$ cat config.mk
export PLATFORM = ihp-sg13g2
export DESIGN_NAME = load_store_unit
export DESIGN_NICKNAME = d
export VERILOG_FILES = /design/src/rtl/load_store_unit.sv
export SDC_FILE = /design/constraint.sdc
export NUM_CORES = 1
export LEC_CHECK = 0
export BUFFER_PORTS_ARGS = -buffer_cell sg13g2_buf_2
export CAP_MARGIN = 20
export CORE_ASPECT_RATIO = 0.9
export CORE_UTILIZATION = 25
export CTS_CLUSTER_DIAMETER = 150
export DETAILED_ROUTE_END_ITERATION = 8
export GPL_ROUTABILITY_DRIVEN = 0
export MAX_ROUTING_LAYER = Metal4
export PLACE_DENSITY = 0.4
export SYNTH_ARGS = -nofsm -noshare
export SYNTH_HDL_FRONTEND = slang
export SYNTH_SLANG_ARGS = --single-unit
$ cat constraint.sdc
create_clock -name clk -period 1.94 [get_ports clk]
set_clock_uncertainty 0.2 [all_clocks]
set_input_delay 0.291 -clock clk [delete_from_list [all_inputs] [get_ports clk]]
set_output_delay 0.291 -clock clk [all_outputs]
set_load 0.01 [all_outputs]
$ cat src/rtl/load_store_unit.sv
// Load/store unit: one LOAD/STORE at a time onto a word-wide data memory port.
// Optional macro LSU_MISALIGN_TRAP_EN: trap misaligned accesses instead of truncating the address.
module load_store_unit #(
    parameter int unsigned ADDR_WIDTH     = 32,
    parameter int unsigned TIMEOUT_CYCLES = 0
) (
    input  logic                  clk,
    input  logic                  reset,
    input  logic                  req_valid,
    output logic                  req_ready,
    input  logic                  req_is_store,
    input  logic [2:0]            req_funct3,
    input  logic [ADDR_WIDTH-1:0] req_addr,
    input  logic [31:0]           req_wdata,
    input  logic [4:0]            req_rd,
    output logic                  resp_valid,
    input  logic                  resp_ready,
    output logic [31:0]           resp_data,
    output logic [4:0]            resp_rd,
    output logic                  resp_err,
    output logic                  mem_req_valid,
    input  logic                  mem_req_ready,
    output logic                  mem_we,
    output logic [ADDR_WIDTH-1:0] mem_addr,
    output logic [31:0]           mem_wdata,
    output logic [3:0]            mem_wstrb,
    input  logic                  mem_rsp_valid,
    input  logic [31:0]           mem_rdata
);

    typedef enum logic [1:0] {StIdle, StMem, StWait, StResp} state_e;

    state_e                state_q, state_d;
    logic                  is_store_q;
    logic [2:0]            funct3_q;
    logic [ADDR_WIDTH-1:0] addr_q;
    logic [31:0]           wdata_q;
    logic [4:0]            rd_q;
    logic [31:0]           data_q;
    logic                  err_q;
    logic [31:0]           cnt_q;

    logic                  req_legal;
    logic                  req_misaligned;
    logic                  accept_err;
    logic                  timeout_hit;
    logic [31:0]           lane_wdata;
    logic [3:0]            lane_wstrb;
    logic [31:0]           load_shift;
    logic [15:0]           load_half;
    logic [31:0]           load_ext;

    // Request decode, evaluated on the incoming fields while idle.
    always_comb begin
        if (req_is_store) begin
            req_legal = (req_funct3 == 3'b000) || (req_funct3 == 3'b001) ||
                        (req_funct3 == 3'b010);
        end else begin
            req_legal = (req_funct3 == 3'b000) || (req_funct3 == 3'b001) ||
                        (req_funct3 == 3'b010) || (req_funct3 == 3'b100) ||
                        (req_funct3 == 3'b101);
        end
`ifdef LSU_MISALIGN_TRAP_EN
        req_misaligned = ((req_funct3[1:0] == 2'b01) && req_addr[0]) ||
                         ((req_funct3[1:0] == 2'b10) && (req_addr[1:0] != 2'b00));
`else
        req_misaligned = 1'b0;
`endif
        accept_err = !req_legal || req_misaligned;
    end

    assign timeout_hit = (TIMEOUT_CYCLES != 0) && (cnt_q == TIMEOUT_CYCLES - 1);

    // Store lane replication and strobes; halfword strobes ignore addr[0].
    always_comb begin
        lane_wdata = wdata_q;
        lane_wstrb = 4'b1111;
        unique case (funct3_q[1:0])
            2'b00: begin
                lane_wdata = {4{wdata_q[7:0]}};
                lane_wstrb = 4'b0001 << addr_q[1:0];
            end
            2'b01: begin
                lane_wdata = {2{wdata_q[15:0]}};
                lane_wstrb = 4'b0011 << {addr_q[1], 1'b0};
            end
            default: begin
                lane_wdata = wdata_q;
                lane_wstrb = 4'b1111;
            end
        endcase
    end

    always_comb begin
        load_shift = mem_rdata >> {addr_q[1:0], 3'b000};
        load_half  = addr_q[1] ? mem_rdata[31:16] : mem_rdata[15:0];
        unique case (funct3_q)
            3'b000:  load_ext = {{24{load_shift[7]}}, load_shift[7:0]};
            3'b100:  load_ext = {24'h0, load_shift[7:0]};
            3'b001:  load_ext = {{16{load_half[15]}}, load_half};
            3'b101:  load_ext = {16'h0, load_half};
            default: load_ext = mem_rdata;
        endcase
    end

    always_comb begin
        state_d = state_q;
        unique case (state_q)
            StIdle: begin
                if (req_valid) state_d = accept_err ? StResp : StMem;
            end
            StMem: begin
                if (mem_req_ready) state_d = is_store_q ? StResp : StWait;
            end
            StWait: begin
                if (mem_rsp_valid || timeout_hit) state_d = StResp;
            end
            StResp: begin
                if (resp_ready) state_d = StIdle;
            end
            default: state_d = StIdle;
        endcase
    end

    always_ff @(posedge clk) begin
        if (reset) begin
            state_q    <= StIdle;
            is_store_q <= 1'b0;
            funct3_q   <= 3'b000;
            addr_q     <= '0;
            wdata_q    <= 32'h0;
            rd_q       <= 5'h0;
            data_q     <= 32'h0;
            err_q      <= 1'b0;
            cnt_q      <= 32'h0;
        end else begin
            state_q <= state_d;
            unique case (state_q)
                StIdle: begin
                    if (req_valid) begin
                        is_store_q <= req_is_store;
                        funct3_q   <= req_funct3;
                        addr_q     <= req_addr;
                        wdata_q    <= req_wdata;
                        rd_q       <= req_rd;
                        data_q     <= 32'h0;
                        err_q      <= accept_err;
                    end
                end
                StMem: begin
                    if (mem_req_ready && !is_store_q) cnt_q <= 32'h0;
                end
                StWait: begin
                    if (mem_rsp_valid) begin
                        data_q <= load_ext;
                    end else begin
                        cnt_q <= cnt_q + 32'h1;
                        if (timeout_hit) err_q <= 1'b1;
                    end
                end
                default: ;
            endcase
        end
    end

    // Outputs are forced to zero outside the state that owns them.
    always_comb begin
        req_ready     = (state_q == StIdle);
        mem_req_valid = (state_q == StMem);
        mem_we        = (state_q == StMem) && is_store_q;
        mem_addr      = (state_q == StMem) ? {addr_q[ADDR_WIDTH-1:2], 2'b00} : '0;
        mem_wdata     = mem_we ? lane_wdata : 32'h0;
        mem_wstrb     = mem_we ? lane_wstrb : 4'h0;
        resp_valid    = (state_q == StResp);
        resp_data     = resp_valid ? data_q : 32'h0;
        resp_rd       = (resp_valid && !is_store_q) ? rd_q : 5'h0;
        resp_err      = resp_valid && err_q;
    end

endmodule

==> flow_metrics.env, run 1 <==
export IMPL_status="finished, violations left"
export IMPL_cts_sinks=108
export IMPL_p_leak_nw=1802
export IMPL_slew_headroom=0.8582
export IMPL_port_buffers=218
export IMPL_chipHeight_um=235.6
export IMPL_startpoint_type="register"
export IMPL_holdPathStages=4
export IMPL_cap_violations=0
export IMPL_yosysUniqueCellTypes=31
export IMPL_synthCells=743
export IMPL_dp_hpwl_um=27090
export IMPL_areaGrowthSynthToFinish_pct=43.36
export IMPL_rsz0062_at_grt="no"
export IMPL_grt_pass1_vias=6855
export IMPL_crit_path_end_kind="output pin"
export IMPL_drive_gt1_frac=0.2196
export IMPL_vias_per_cell=5.191
export IMPL_required_ns=1.45
export IMPL_first_pass_iters=4
export IMPL_wl_per_cell_um=28.12
export IMPL_grt_antenna_before_repair=0
export IMPL_syn_cell_area_um2=11170
export IMPL_dpl_cell_count=1094
export IMPL_setup_viol=0
export IMPL_final_min_clock_period_ns=1.816
export IMPL_power_density_nw_per_um2=372.7
export IMPL_ctsHtreeMaxLevel=4
export IMPL_num_vias=6193
export IMPL_nWellTaps=0
export IMPL_drc=0
export IMPL_fp_row_count=52
export IMPL_ant_nets=0
export IMPL_clock_latency_ns=0.30
export IMPL_multiInputGateArea_um2=5113
export IMPL_grt_max_degree=17
export IMPL_peakVddDrop_mv=6.191
export IMPL_r2r_slack_ns=0.39
export IMPL_worstMarginPinSlew_ns=0.3556
export IMPL_drv_fanout=1
export IMPL_avgSynthCellArea_um2=15.04
export IMPL_grt_pass1_wl_um=49230
export IMPL_crit_arrival_ns=1.32
export IMPL_n_fill_cell=2908
export IMPL_first_iter_violations=257
export IMPL_cts_tree="built"
export IMPL_grt_overflow=0
export IMPL_ios=221
export IMPL_stdcell_count=1193
export IMPL_die_w_um=257.8
export IMPL_max_freq_mhz=550.7
export IMPL_cp_max_fo=8
export IMPL_yosys_warnings=1
export IMPL_ys_ff_latch=108
export IMPL_min_period_over_period=0.9360
export IMPL_nNetsFinal=1302
export IMPL_core_area_um2=43680
export IMPL_reg2reg_depth=5
export IMPL_clkTransAtPathRegs_ns=0.03
export IMPL_slew_violations=0
export IMPL_hold_path_class="in2reg"
export IMPL_wl_um=33550
export IMPL_yosysSeqAreaShare=0.4736
export IMPL_dieArea_um2=60740
export IMPL_seqCellArea_um2=5291
export IMPL_hold_viol=0
export IMPL_setup_tns_ns=0
export IMPL_cts_root_buffer="buf_8"
export IMPL_path_class="reg2out"
export IMPL_numCtsBuffers=17
export IMPL_initial_core_util=0.2558
export IMPL_failed_checks="fanout limit"
export IMPL_diodes=0
export IMPL_clk_path_buf_depth=2
export IMPL_grt_usage=0.1003
export IMPL_ys_flop_type="dfrbpq_1"
where the power goes:
group | total [mW] | switching [mW] | internal [mW]
registers | 3.25 | 0.0622 | 3.19
logic | 0.792 | 0.432 | 0.359
clock network | 1.92 | 0.681 | 1.24
total | 5.97 | 1.18 | 4.79
path summary, 6_finish.rpt:
| kind | from | to |
|---|---|---|
| setup reg to reg | addr_q[1]$_SDFFE_PP0P_ | data_q[13]$_SDFFE_PP0P_ |
| hold reg to reg | data_q[11]$_SDFFE_PP0P_ | data_q[11]$_SDFFE_PP0P_ |
| setup / recovery | funct3_q[1]$_SDFFE_PP0P_ | mem_wdata[30] |
| hold / removal | mem_req_ready | state_q[0]$_SDFFE_PP0P_ |
metal layers:
metal	vias to the layer above	track usage	share of wire	routed length (um)
Metal1	3362	-	-	-
Metal2	2778	0.1620	0.49	16470
Metal3	53	0.1308	0.49	16570
Metal4	0	0	0.015	505
Metal5	-	-	0	0
flip-flops by register name, summed over array words and instances, names as in the netlist:
signal,cells
addr_q,32
funct3_q,3
data_q,32
err_q,1
rd_q,5
is_store_q,1
wdata_q,32
state_q,2
per-stage QoR:
| stage | hold WS [ns] | power, mW | worst slack (ns) | area (um^2) | util |
|---|---|---|---|---|---|
| after global placement | 0.07526 | 3.990 | 0.3458 | 13980 | 0.3201 |
| after floorplan | 0.06156 | 3.707 | 0.6294 | 11960 | - |
| after detailed placement | 0.07683 | 3.986 | 0.3045 | 13980 | 0.3201 |
| after CTS | 0.006167 | 6.036 | 0.02876 | 15980 | 0.3659 |
| after global routing | 0.003604 | 6.216 | 0.007021 | 16020 | 0.3667 |
| final | 0.03684 | 5.970 | 0.1241 | 16020 | 0.3667 |
cell usage after synthesis (10+ instances only):
cell	n	area, um^2
nand2_1	223	1618
dfrbpq_1	108	5291
a21oi_1	102	925.3
and2_1	89	807.4
buf_1	36	261.3
a221oi_1	25	362.9
buf_2	21	190.5
o21ai_1	19	172.4
a22oi_1	18	195.3
mux2_1	16	290.3
nor2_1	14	101.6
buf_4	13	188.7
nand3b_1	10	127.0
layout by cell type, fill, tap and decap left out, drive strengths merged:
cell	synthesis	routed
nand3	9	9
and3	7	7
mux2	16	16
nor3	1	1
nand2	224	224
and4	8	8
or2	2	2
and2	89	89
dlygate4sd3	0	75
buf	73	336
tiehi	1	108
nand2b	1	1
dfrbpq	108	108
a221oi	25	25
mux4	2	2
tielo	1	2
nand3b	10	10
a22oi	18	18
o21ai	19	19
a21o	1	1
nor2b	4	4
a21oi	103	103
nor2	17	17
inv	4	8
logic make-up after synthesis:
family,count (synthesis),synth area share
muxes,18,0.03280
buffers and inverters,77,0.06805
other,2,0.001299
and+or+nand+nor,372,0.2736
AOI/OAI and AO/OA,166,0.1506
DFF,108,0.4736
worst max-delay path: stages, from the launching register on:
cell      delay (ns)
dfrbpq_1        0.21
inv_2           0.08
buf_1           0.18
buf_1           0.21
nand2_1         0.11
a21oi_1         0.12
buf_2           0.11
area by class of cell:
cell class                 count  area share
sequential                   108      0.3303
multi-input combinational    556      0.3192
timing repair buffer         394      0.2508
tie                          110     0.04984
clock buffer                  17     0.04678
inverter                       4    0.001699
clock inverter                 4    0.001359
repair_timing:
item,CTS,global route
endpoints found under the hold margin,75,0
gates resized for setup,2,6
setup endpoints to repair,7,26
setup buffers,0,3
pin swaps,0,2
hold buffers,75,0
Note: power is estimated with default switching activity, not from simulation.
==> run 2: changes to the inputs <==
--- a/config.mk
+++ b/config.mk
@@ -8,12 +8,13 @@
 export BUFFER_PORTS_ARGS = -buffer_cell sg13g2_buf_2
 export CAP_MARGIN = 20
 export CORE_ASPECT_RATIO = 0.9
-export CORE_UTILIZATION = 25
+export CORE_UTILIZATION = 40
 export CTS_CLUSTER_DIAMETER = 150
 export DETAILED_ROUTE_END_ITERATION = 8
 export GPL_ROUTABILITY_DRIVEN = 0
 export MAX_ROUTING_LAYER = Metal4
-export PLACE_DENSITY = 0.4
+export PLACE_DENSITY = 0.61
+export SETUP_SLACK_MARGIN = 0.05
 export SYNTH_ARGS = -nofsm -noshare
 export SYNTH_HDL_FRONTEND = slang
 export SYNTH_SLANG_ARGS = --single-unit
==> flow_metrics.env, run 2 (synthesized netlist as in run 1, its figures left out) <==
export IMPL_status="finished, violations left"
export IMPL_failed_checks="fanout limit"
export IMPL_slew_violations=0
export IMPL_wl_um=29960
export IMPL_first_pass_iters=5
export IMPL_crit_arrival_ns=1.29
export IMPL_peakVddDrop_mv=14.05
export IMPL_ant_nets=0
export IMPL_num_vias=6256
export IMPL_diodes=0
export IMPL_rsz0062_at_grt="yes"
export IMPL_setup_viol=0
export IMPL_drv_fanout=1
export IMPL_clkTransAtPathRegs_ns=0.03
export IMPL_drive_gt1_frac=0.2157
export IMPL_numCtsBuffers=17
export IMPL_p_leak_nw=800.5
export IMPL_path_class="reg2out"
export IMPL_nNetsFinal=1296
export IMPL_chipHeight_um=193.6
export IMPL_cts_sinks=108
export IMPL_ios=221
export IMPL_r2r_end="data_q[24]$_SDFFE_PP0P_"
export IMPL_vias_per_cell=5.270
export IMPL_min_period_over_period=0.9196
export IMPL_grt_overflow=0
export IMPL_grt_usage=0.1359
export IMPL_reg2reg_depth=5
export IMPL_dieArea_um2=40870
export IMPL_areaGrowthSynthToFinish_pct=42.48
export IMPL_dp_hpwl_um=23720
export IMPL_hold_path_class="in2reg"
export IMPL_slew_headroom=0.8535
export IMPL_most_common_layout_cells="225 x buf_2, 222 x nand2_1, 108 x tiehi, 106 x dfrbpq_1, 102 x a21oi_1"
export IMPL_power_density_nw_per_um2=371.2
export IMPL_hold_viol=0
export IMPL_hp_start="mem_rdata[3]"
export IMPL_grt_pass1_wl_um=45050
export IMPL_ctsHtreeMaxLevel=4
export IMPL_cts_root_buffer="buf_8"
export IMPL_final_min_clock_period_ns=1.784
export IMPL_grt_pass1_vias=6738
export IMPL_mostFrequentLayoutCell="buf_2"
export IMPL_holdPathStages=3
export IMPL_worstMarginPinSlew_ns=0.3673
export IMPL_drc=0
export IMPL_grt_antenna_before_repair=0
export IMPL_cts_tree="built"
export IMPL_initial_core_util=0.4104
export IMPL_port_buffers=218
export IMPL_utilization=0.5847
export IMPL_top_regs="addr_q: 32 flops, data_q: 32 flops, wdata_q: 32 flops"
export IMPL_max_freq_mhz=560.5
export IMPL_crit_path_end_kind="output pin"
export IMPL_fp_row_count=41
export IMPL_placed_cell_area_um2=13850
export IMPL_clk_path_buf_depth=2
export IMPL_timing_rr_start="funct3_q[0]$_SDFFE_PP0P_"
export IMPL_hold_end="data_q[3]$_SDFFE_PP0P_"
export IMPL_clock_latency_ns=0.31
export IMPL_design_area_um2=15920
export IMPL_grt_max_degree=17
export IMPL_cap_violations=0
export IMPL_nWellTaps=0
export IMPL_first_iter_violations=281
export IMPL_setup_tns_ns=0
export IMPL_die_w_um=211.2
export IMPL_core_area_um2=27230
export IMPL_wl_per_cell_um=25.24
export IMPL_startpoint_type="register"
export IMPL_r2r_slack_ns=0.47
export IMPL_required_ns=1.45
export IMPL_cp_max_fo=6
-- run 2: cell types whose count changed in the layout (fill, tap and decap cells not counted), sizes merged --
| cell | before | now |
|---|---|---|
| dlygate4sd3 | 75 | 74 |
| buf | 336 | 331 |
-- run 2: where the power goes --
group          total, mW  switching, mW  internal (mW)
Clock               1.90          0.653           1.24
Sequential          3.26         0.0659           3.19
Combinational      0.754          0.411          0.343
Total               5.91           1.13           4.78
-- run 2: metal layers --
metal	GRT usage	up-vias	routed length [um]
Metal5	-	-	0
Metal4	0.004116	0	711
Metal3	0.1626	101	14150
Metal2	0.2320	2802	15110
Metal1	-	3353	-
-- run 2: critical path, stage by stage, from the launching register on --
cell and delay, ns:
dfrbpq_2 0.22, inv_4 0.05, nor2_2 0.11, buf_1 0.10
buf_1 0.06, buf_1 0.06, buf_1 0.06, buf_1 0.06
buf_1 0.06, and2_1 0.09, buf_2 0.10
-- run 2: per-stage QoR --
stage | total power [mW] | hold WS, ns | worst slack [ns] | instances
after floorplan | 3.707 | 0.06156 | 0.6294 | 851
after global placement | 3.931 | 0.07055 | 0.2246 | 1085
after detailed placement | 3.932 | 0.07576 | 0.1764 | 1085
after CTS | 5.937 | 0.006611 | 0.08410 | 1181
after global routing | 6.127 | 0.009627 | 0.02957 | 1187
final | 5.910 | 0.03034 | 0.1559 | 1187
-- run 2: timing repair --
item,4_1_cts,5_1_grt
hold buffers,74,0
resized for setup,2,9
pin swaps,1,1
setup endpoints to repair,43,67
setup buffers,1,6
hold endpoints to repair,74,0
-- run 2: worst max-delay path by stage --
stage	startpoint	end	cells past startpoint
final	state_q[0]$_SDFFE_PP0P_	mem_addr[19]	10
after detailed placement	state_q[0]$_SDFFE_PP0P_	mem_wdata[5]	7
after CTS	state_q[1]$_SDFFE_PP0P_	resp_data[15]	6
after floorplan	state_q[0]$_SDFFE_PP0P_	mem_wdata[0]	7
after global placement	state_q[0]$_SDFFE_PP0P_	mem_wdata[7]	7
after global routing	state_q[0]$_SDFFE_PP0P_	mem_addr[19]	10
-- run 2: final cells by class --
cell class / instances / area, um^2
sequential: 108 / 5294
clock buffer: 17 / 749.3
fill: 1528 / 11310
tie: 110 / 798.3
clock inverter: 4 / 21.77
inverter: 4 / 30.84
multi-input combinational: 556 / 5115
timing repair buffer: 388 / 3910
==> run 3: changes to the inputs <==
--- a/config.mk
+++ b/config.mk
@@ -14,6 +14,7 @@
 export GPL_ROUTABILITY_DRIVEN = 0
 export MAX_ROUTING_LAYER = Metal4
 export PLACE_DENSITY = 0.61
+export RECOVER_POWER = 25
 export SETUP_SLACK_MARGIN = 0.05
 export SYNTH_ARGS = -nofsm -noshare
 export SYNTH_HDL_FRONTEND = slang
==> flow_metrics.env, run 3 (synthesized netlist as in run 1, its figures left out) <==
export IMPL_status="finished, violations left"
export IMPL_failed_checks="fanout limit"
export IMPL_port_buffers=218
export IMPL_grt_pass1_vias=6738
export IMPL_clk_path_buf_depth=2
export IMPL_grt_usage=0.1359
export IMPL_path_class="reg2out"
export IMPL_wl_um=29980
export IMPL_setup_tns_ns=0
export IMPL_drv_fanout=1
export IMPL_nNetsFinal=1296
export IMPL_clkTransAtPathRegs_ns=0.03
export IMPL_max_freq_mhz=564.4
export IMPL_cts_tree="built"
export IMPL_grt_antenna_before_repair=0
export IMPL_most_common_layout_cells="223 x nand2_1, 222 x buf_2, 108 x tiehi, 107 x dfrbpq_1, 103 x a21oi_1"
export IMPL_vias_per_cell=5.255
export IMPL_holdWs_ns=0.02920
export IMPL_p_sw_frac=0.1909
export IMPL_rsz0062_at_grt="yes"
export IMPL_core_area_um2=27230
export IMPL_crit_arrival_ns=1.28
export IMPL_design_area_um2=15900
export IMPL_min_period_over_period=0.9134
export IMPL_setup_viol=0
export IMPL_ctsHtreeMaxLevel=4
export IMPL_cap_violations=0
export IMPL_cts_sinks=108
export IMPL_top_regs="addr_q: 32 flops, data_q: 32 flops, wdata_q: 32 flops"
export IMPL_die_w_um=211.2
export IMPL_nWellTaps=0
export IMPL_pre_cts_slack_ns=0.1764
export IMPL_first_pass_iters=5
export IMPL_pwr_share_clk=0.321
export IMPL_grt_overflow=0
export IMPL_r2r_slack_ns=0.43
export IMPL_clock_latency_ns=0.31
export IMPL_power_mw=5.903
export IMPL_startpoint_type="register"
export IMPL_dieArea_um2=40870
export IMPL_route_metal3_wl_um=14160
export IMPL_hold_viol=0
export IMPL_slew_headroom=0.8532
export IMPL_slew_violations=0
export IMPL_first_iter_violations=272
export IMPL_initial_core_util=0.4104
export IMPL_required_ns=1.45
export IMPL_worstMarginPinSlew_ns=0.3680
export IMPL_power_switching_mw=1.127
export IMPL_setup_slack_ns=0.1681
export IMPL_wl_per_cell_um=25.26
export IMPL_hold_path_class="in2reg"
export IMPL_dpl_cell_count=1085
export IMPL_power_density_nw_per_um2=371.4
export IMPL_p_int_mw=4.775
export IMPL_chipHeight_um=193.6
export IMPL_p_leak_nw=801.1
export IMPL_metal4WireLength_um=609
export IMPL_peakVddDrop_mv=14.06
export IMPL_ant_nets=0
export IMPL_final_min_clock_period_ns=1.772
export IMPL_wl_metal2_um=15220
export IMPL_diodes=0
export IMPL_numCtsBuffers=17
export IMPL_grt_pass1_wl_um=45050
export IMPL_drive_gt1_frac=0.2089
export IMPL_mostFrequentLayoutCell="nand2_1"
export IMPL_crit_path_end_kind="output pin"
export IMPL_n_fill_cell=1533
export IMPL_fp_row_count=41
export IMPL_stdcell_count=1187
export IMPL_power_share_sequential=0.552
export IMPL_num_vias=6238
export IMPL_ios=221
export IMPL_cp_max_fo=6
export IMPL_cts_root_buffer="buf_8"
export IMPL_dp_hpwl_um=23720
export IMPL_utilization=0.5838
export IMPL_drc=0
export IMPL_areaGrowthSynthToFinish_pct=42.27
export IMPL_placed_cell_area_um2=13850
export IMPL_grt_max_degree=17
export IMPL_comb_power_share=0.127
[run 3: cell type report]
type / instances / area (um^2) / area share
flip-flops and latches: 108 / 5293 / 0.3330
multi-input cells: 556 / 5098 / 0.3207
repair buffers: 388 / 3905 / 0.2456
tie cells: 110 / 798.3 / 0.05022
clock buffers: 17 / 749.3 / 0.04714
inverters: 4 / 30.84 / 0.001940
clock inverters: 4 / 21.77 / 0.001370
[run 3: path summary, 6_finish.rpt]
check	startpoint	end	cells after the start
max	state_q[0]$_SDFFE_PP0P_	mem_addr[19]	10
min	mem_rdata[3]	data_q[3]$_SDFFE_PP0P_	3
max reg2reg	funct3_q[0]$_SDFFE_PP0P_	data_q[24]$_SDFFE_PP0P_	5
min reg2reg	data_q[12]$_SDFFE_PP0P_	data_q[12]$_SDFFE_PP0P_	2
[run 3: worst max-delay path, cell delays in order, from the launching register on]
cell and delay (ns):
dfrbpq_2 0.21, inv_4 0.05, nor2_2 0.11, buf_1 0.10, buf_1 0.06, buf_1 0.06, buf_1 0.06, buf_1 0.06
buf_1 0.07, and2_1 0.09, buf_2 0.10
[run 3: power groups by stage]
| stage | logic, mW | registers [mW] | clock network [mW] |
|---|---|---|---|
| 2_1_floorplan | 0.453 | 3.25 | 0 |
| 3_3_place_gp | 0.646 | 3.28 | 0 |
| 3_5_place_dp | 0.646 | 3.29 | 0 |
| 4_1_cts | 0.743 | 3.26 | 1.94 |
| 5_1_grt | 0.835 | 3.27 | 2.02 |
| 6_report | 0.751 | 3.26 | 1.89 |
[run 3: timing repair]
| item | CTS | global route |
|---|---|---|
| setup buffers | 1 | 6 |
| endpoints found under the hold margin | 74 | 0 |
| setup endpoints to repair | 43 | 67 |
| gates resized for setup | 2 | 9 |
| pin swaps | 1 | 1 |
| hold buffers | 74 | 0 |
[run 3: layer usage]
| layer | vias up | GRT usage | share of wire |
|---|---|---|---|
| Metal1 | 3353 | - | - |
| Metal2 | 2797 | 0.2320 | 0.51 |
| Metal3 | 88 | 0.1626 | 0.47 |
| Metal4 | 0 | 0.004116 | 0.020 |
| Metal5 | - | - | 0 |
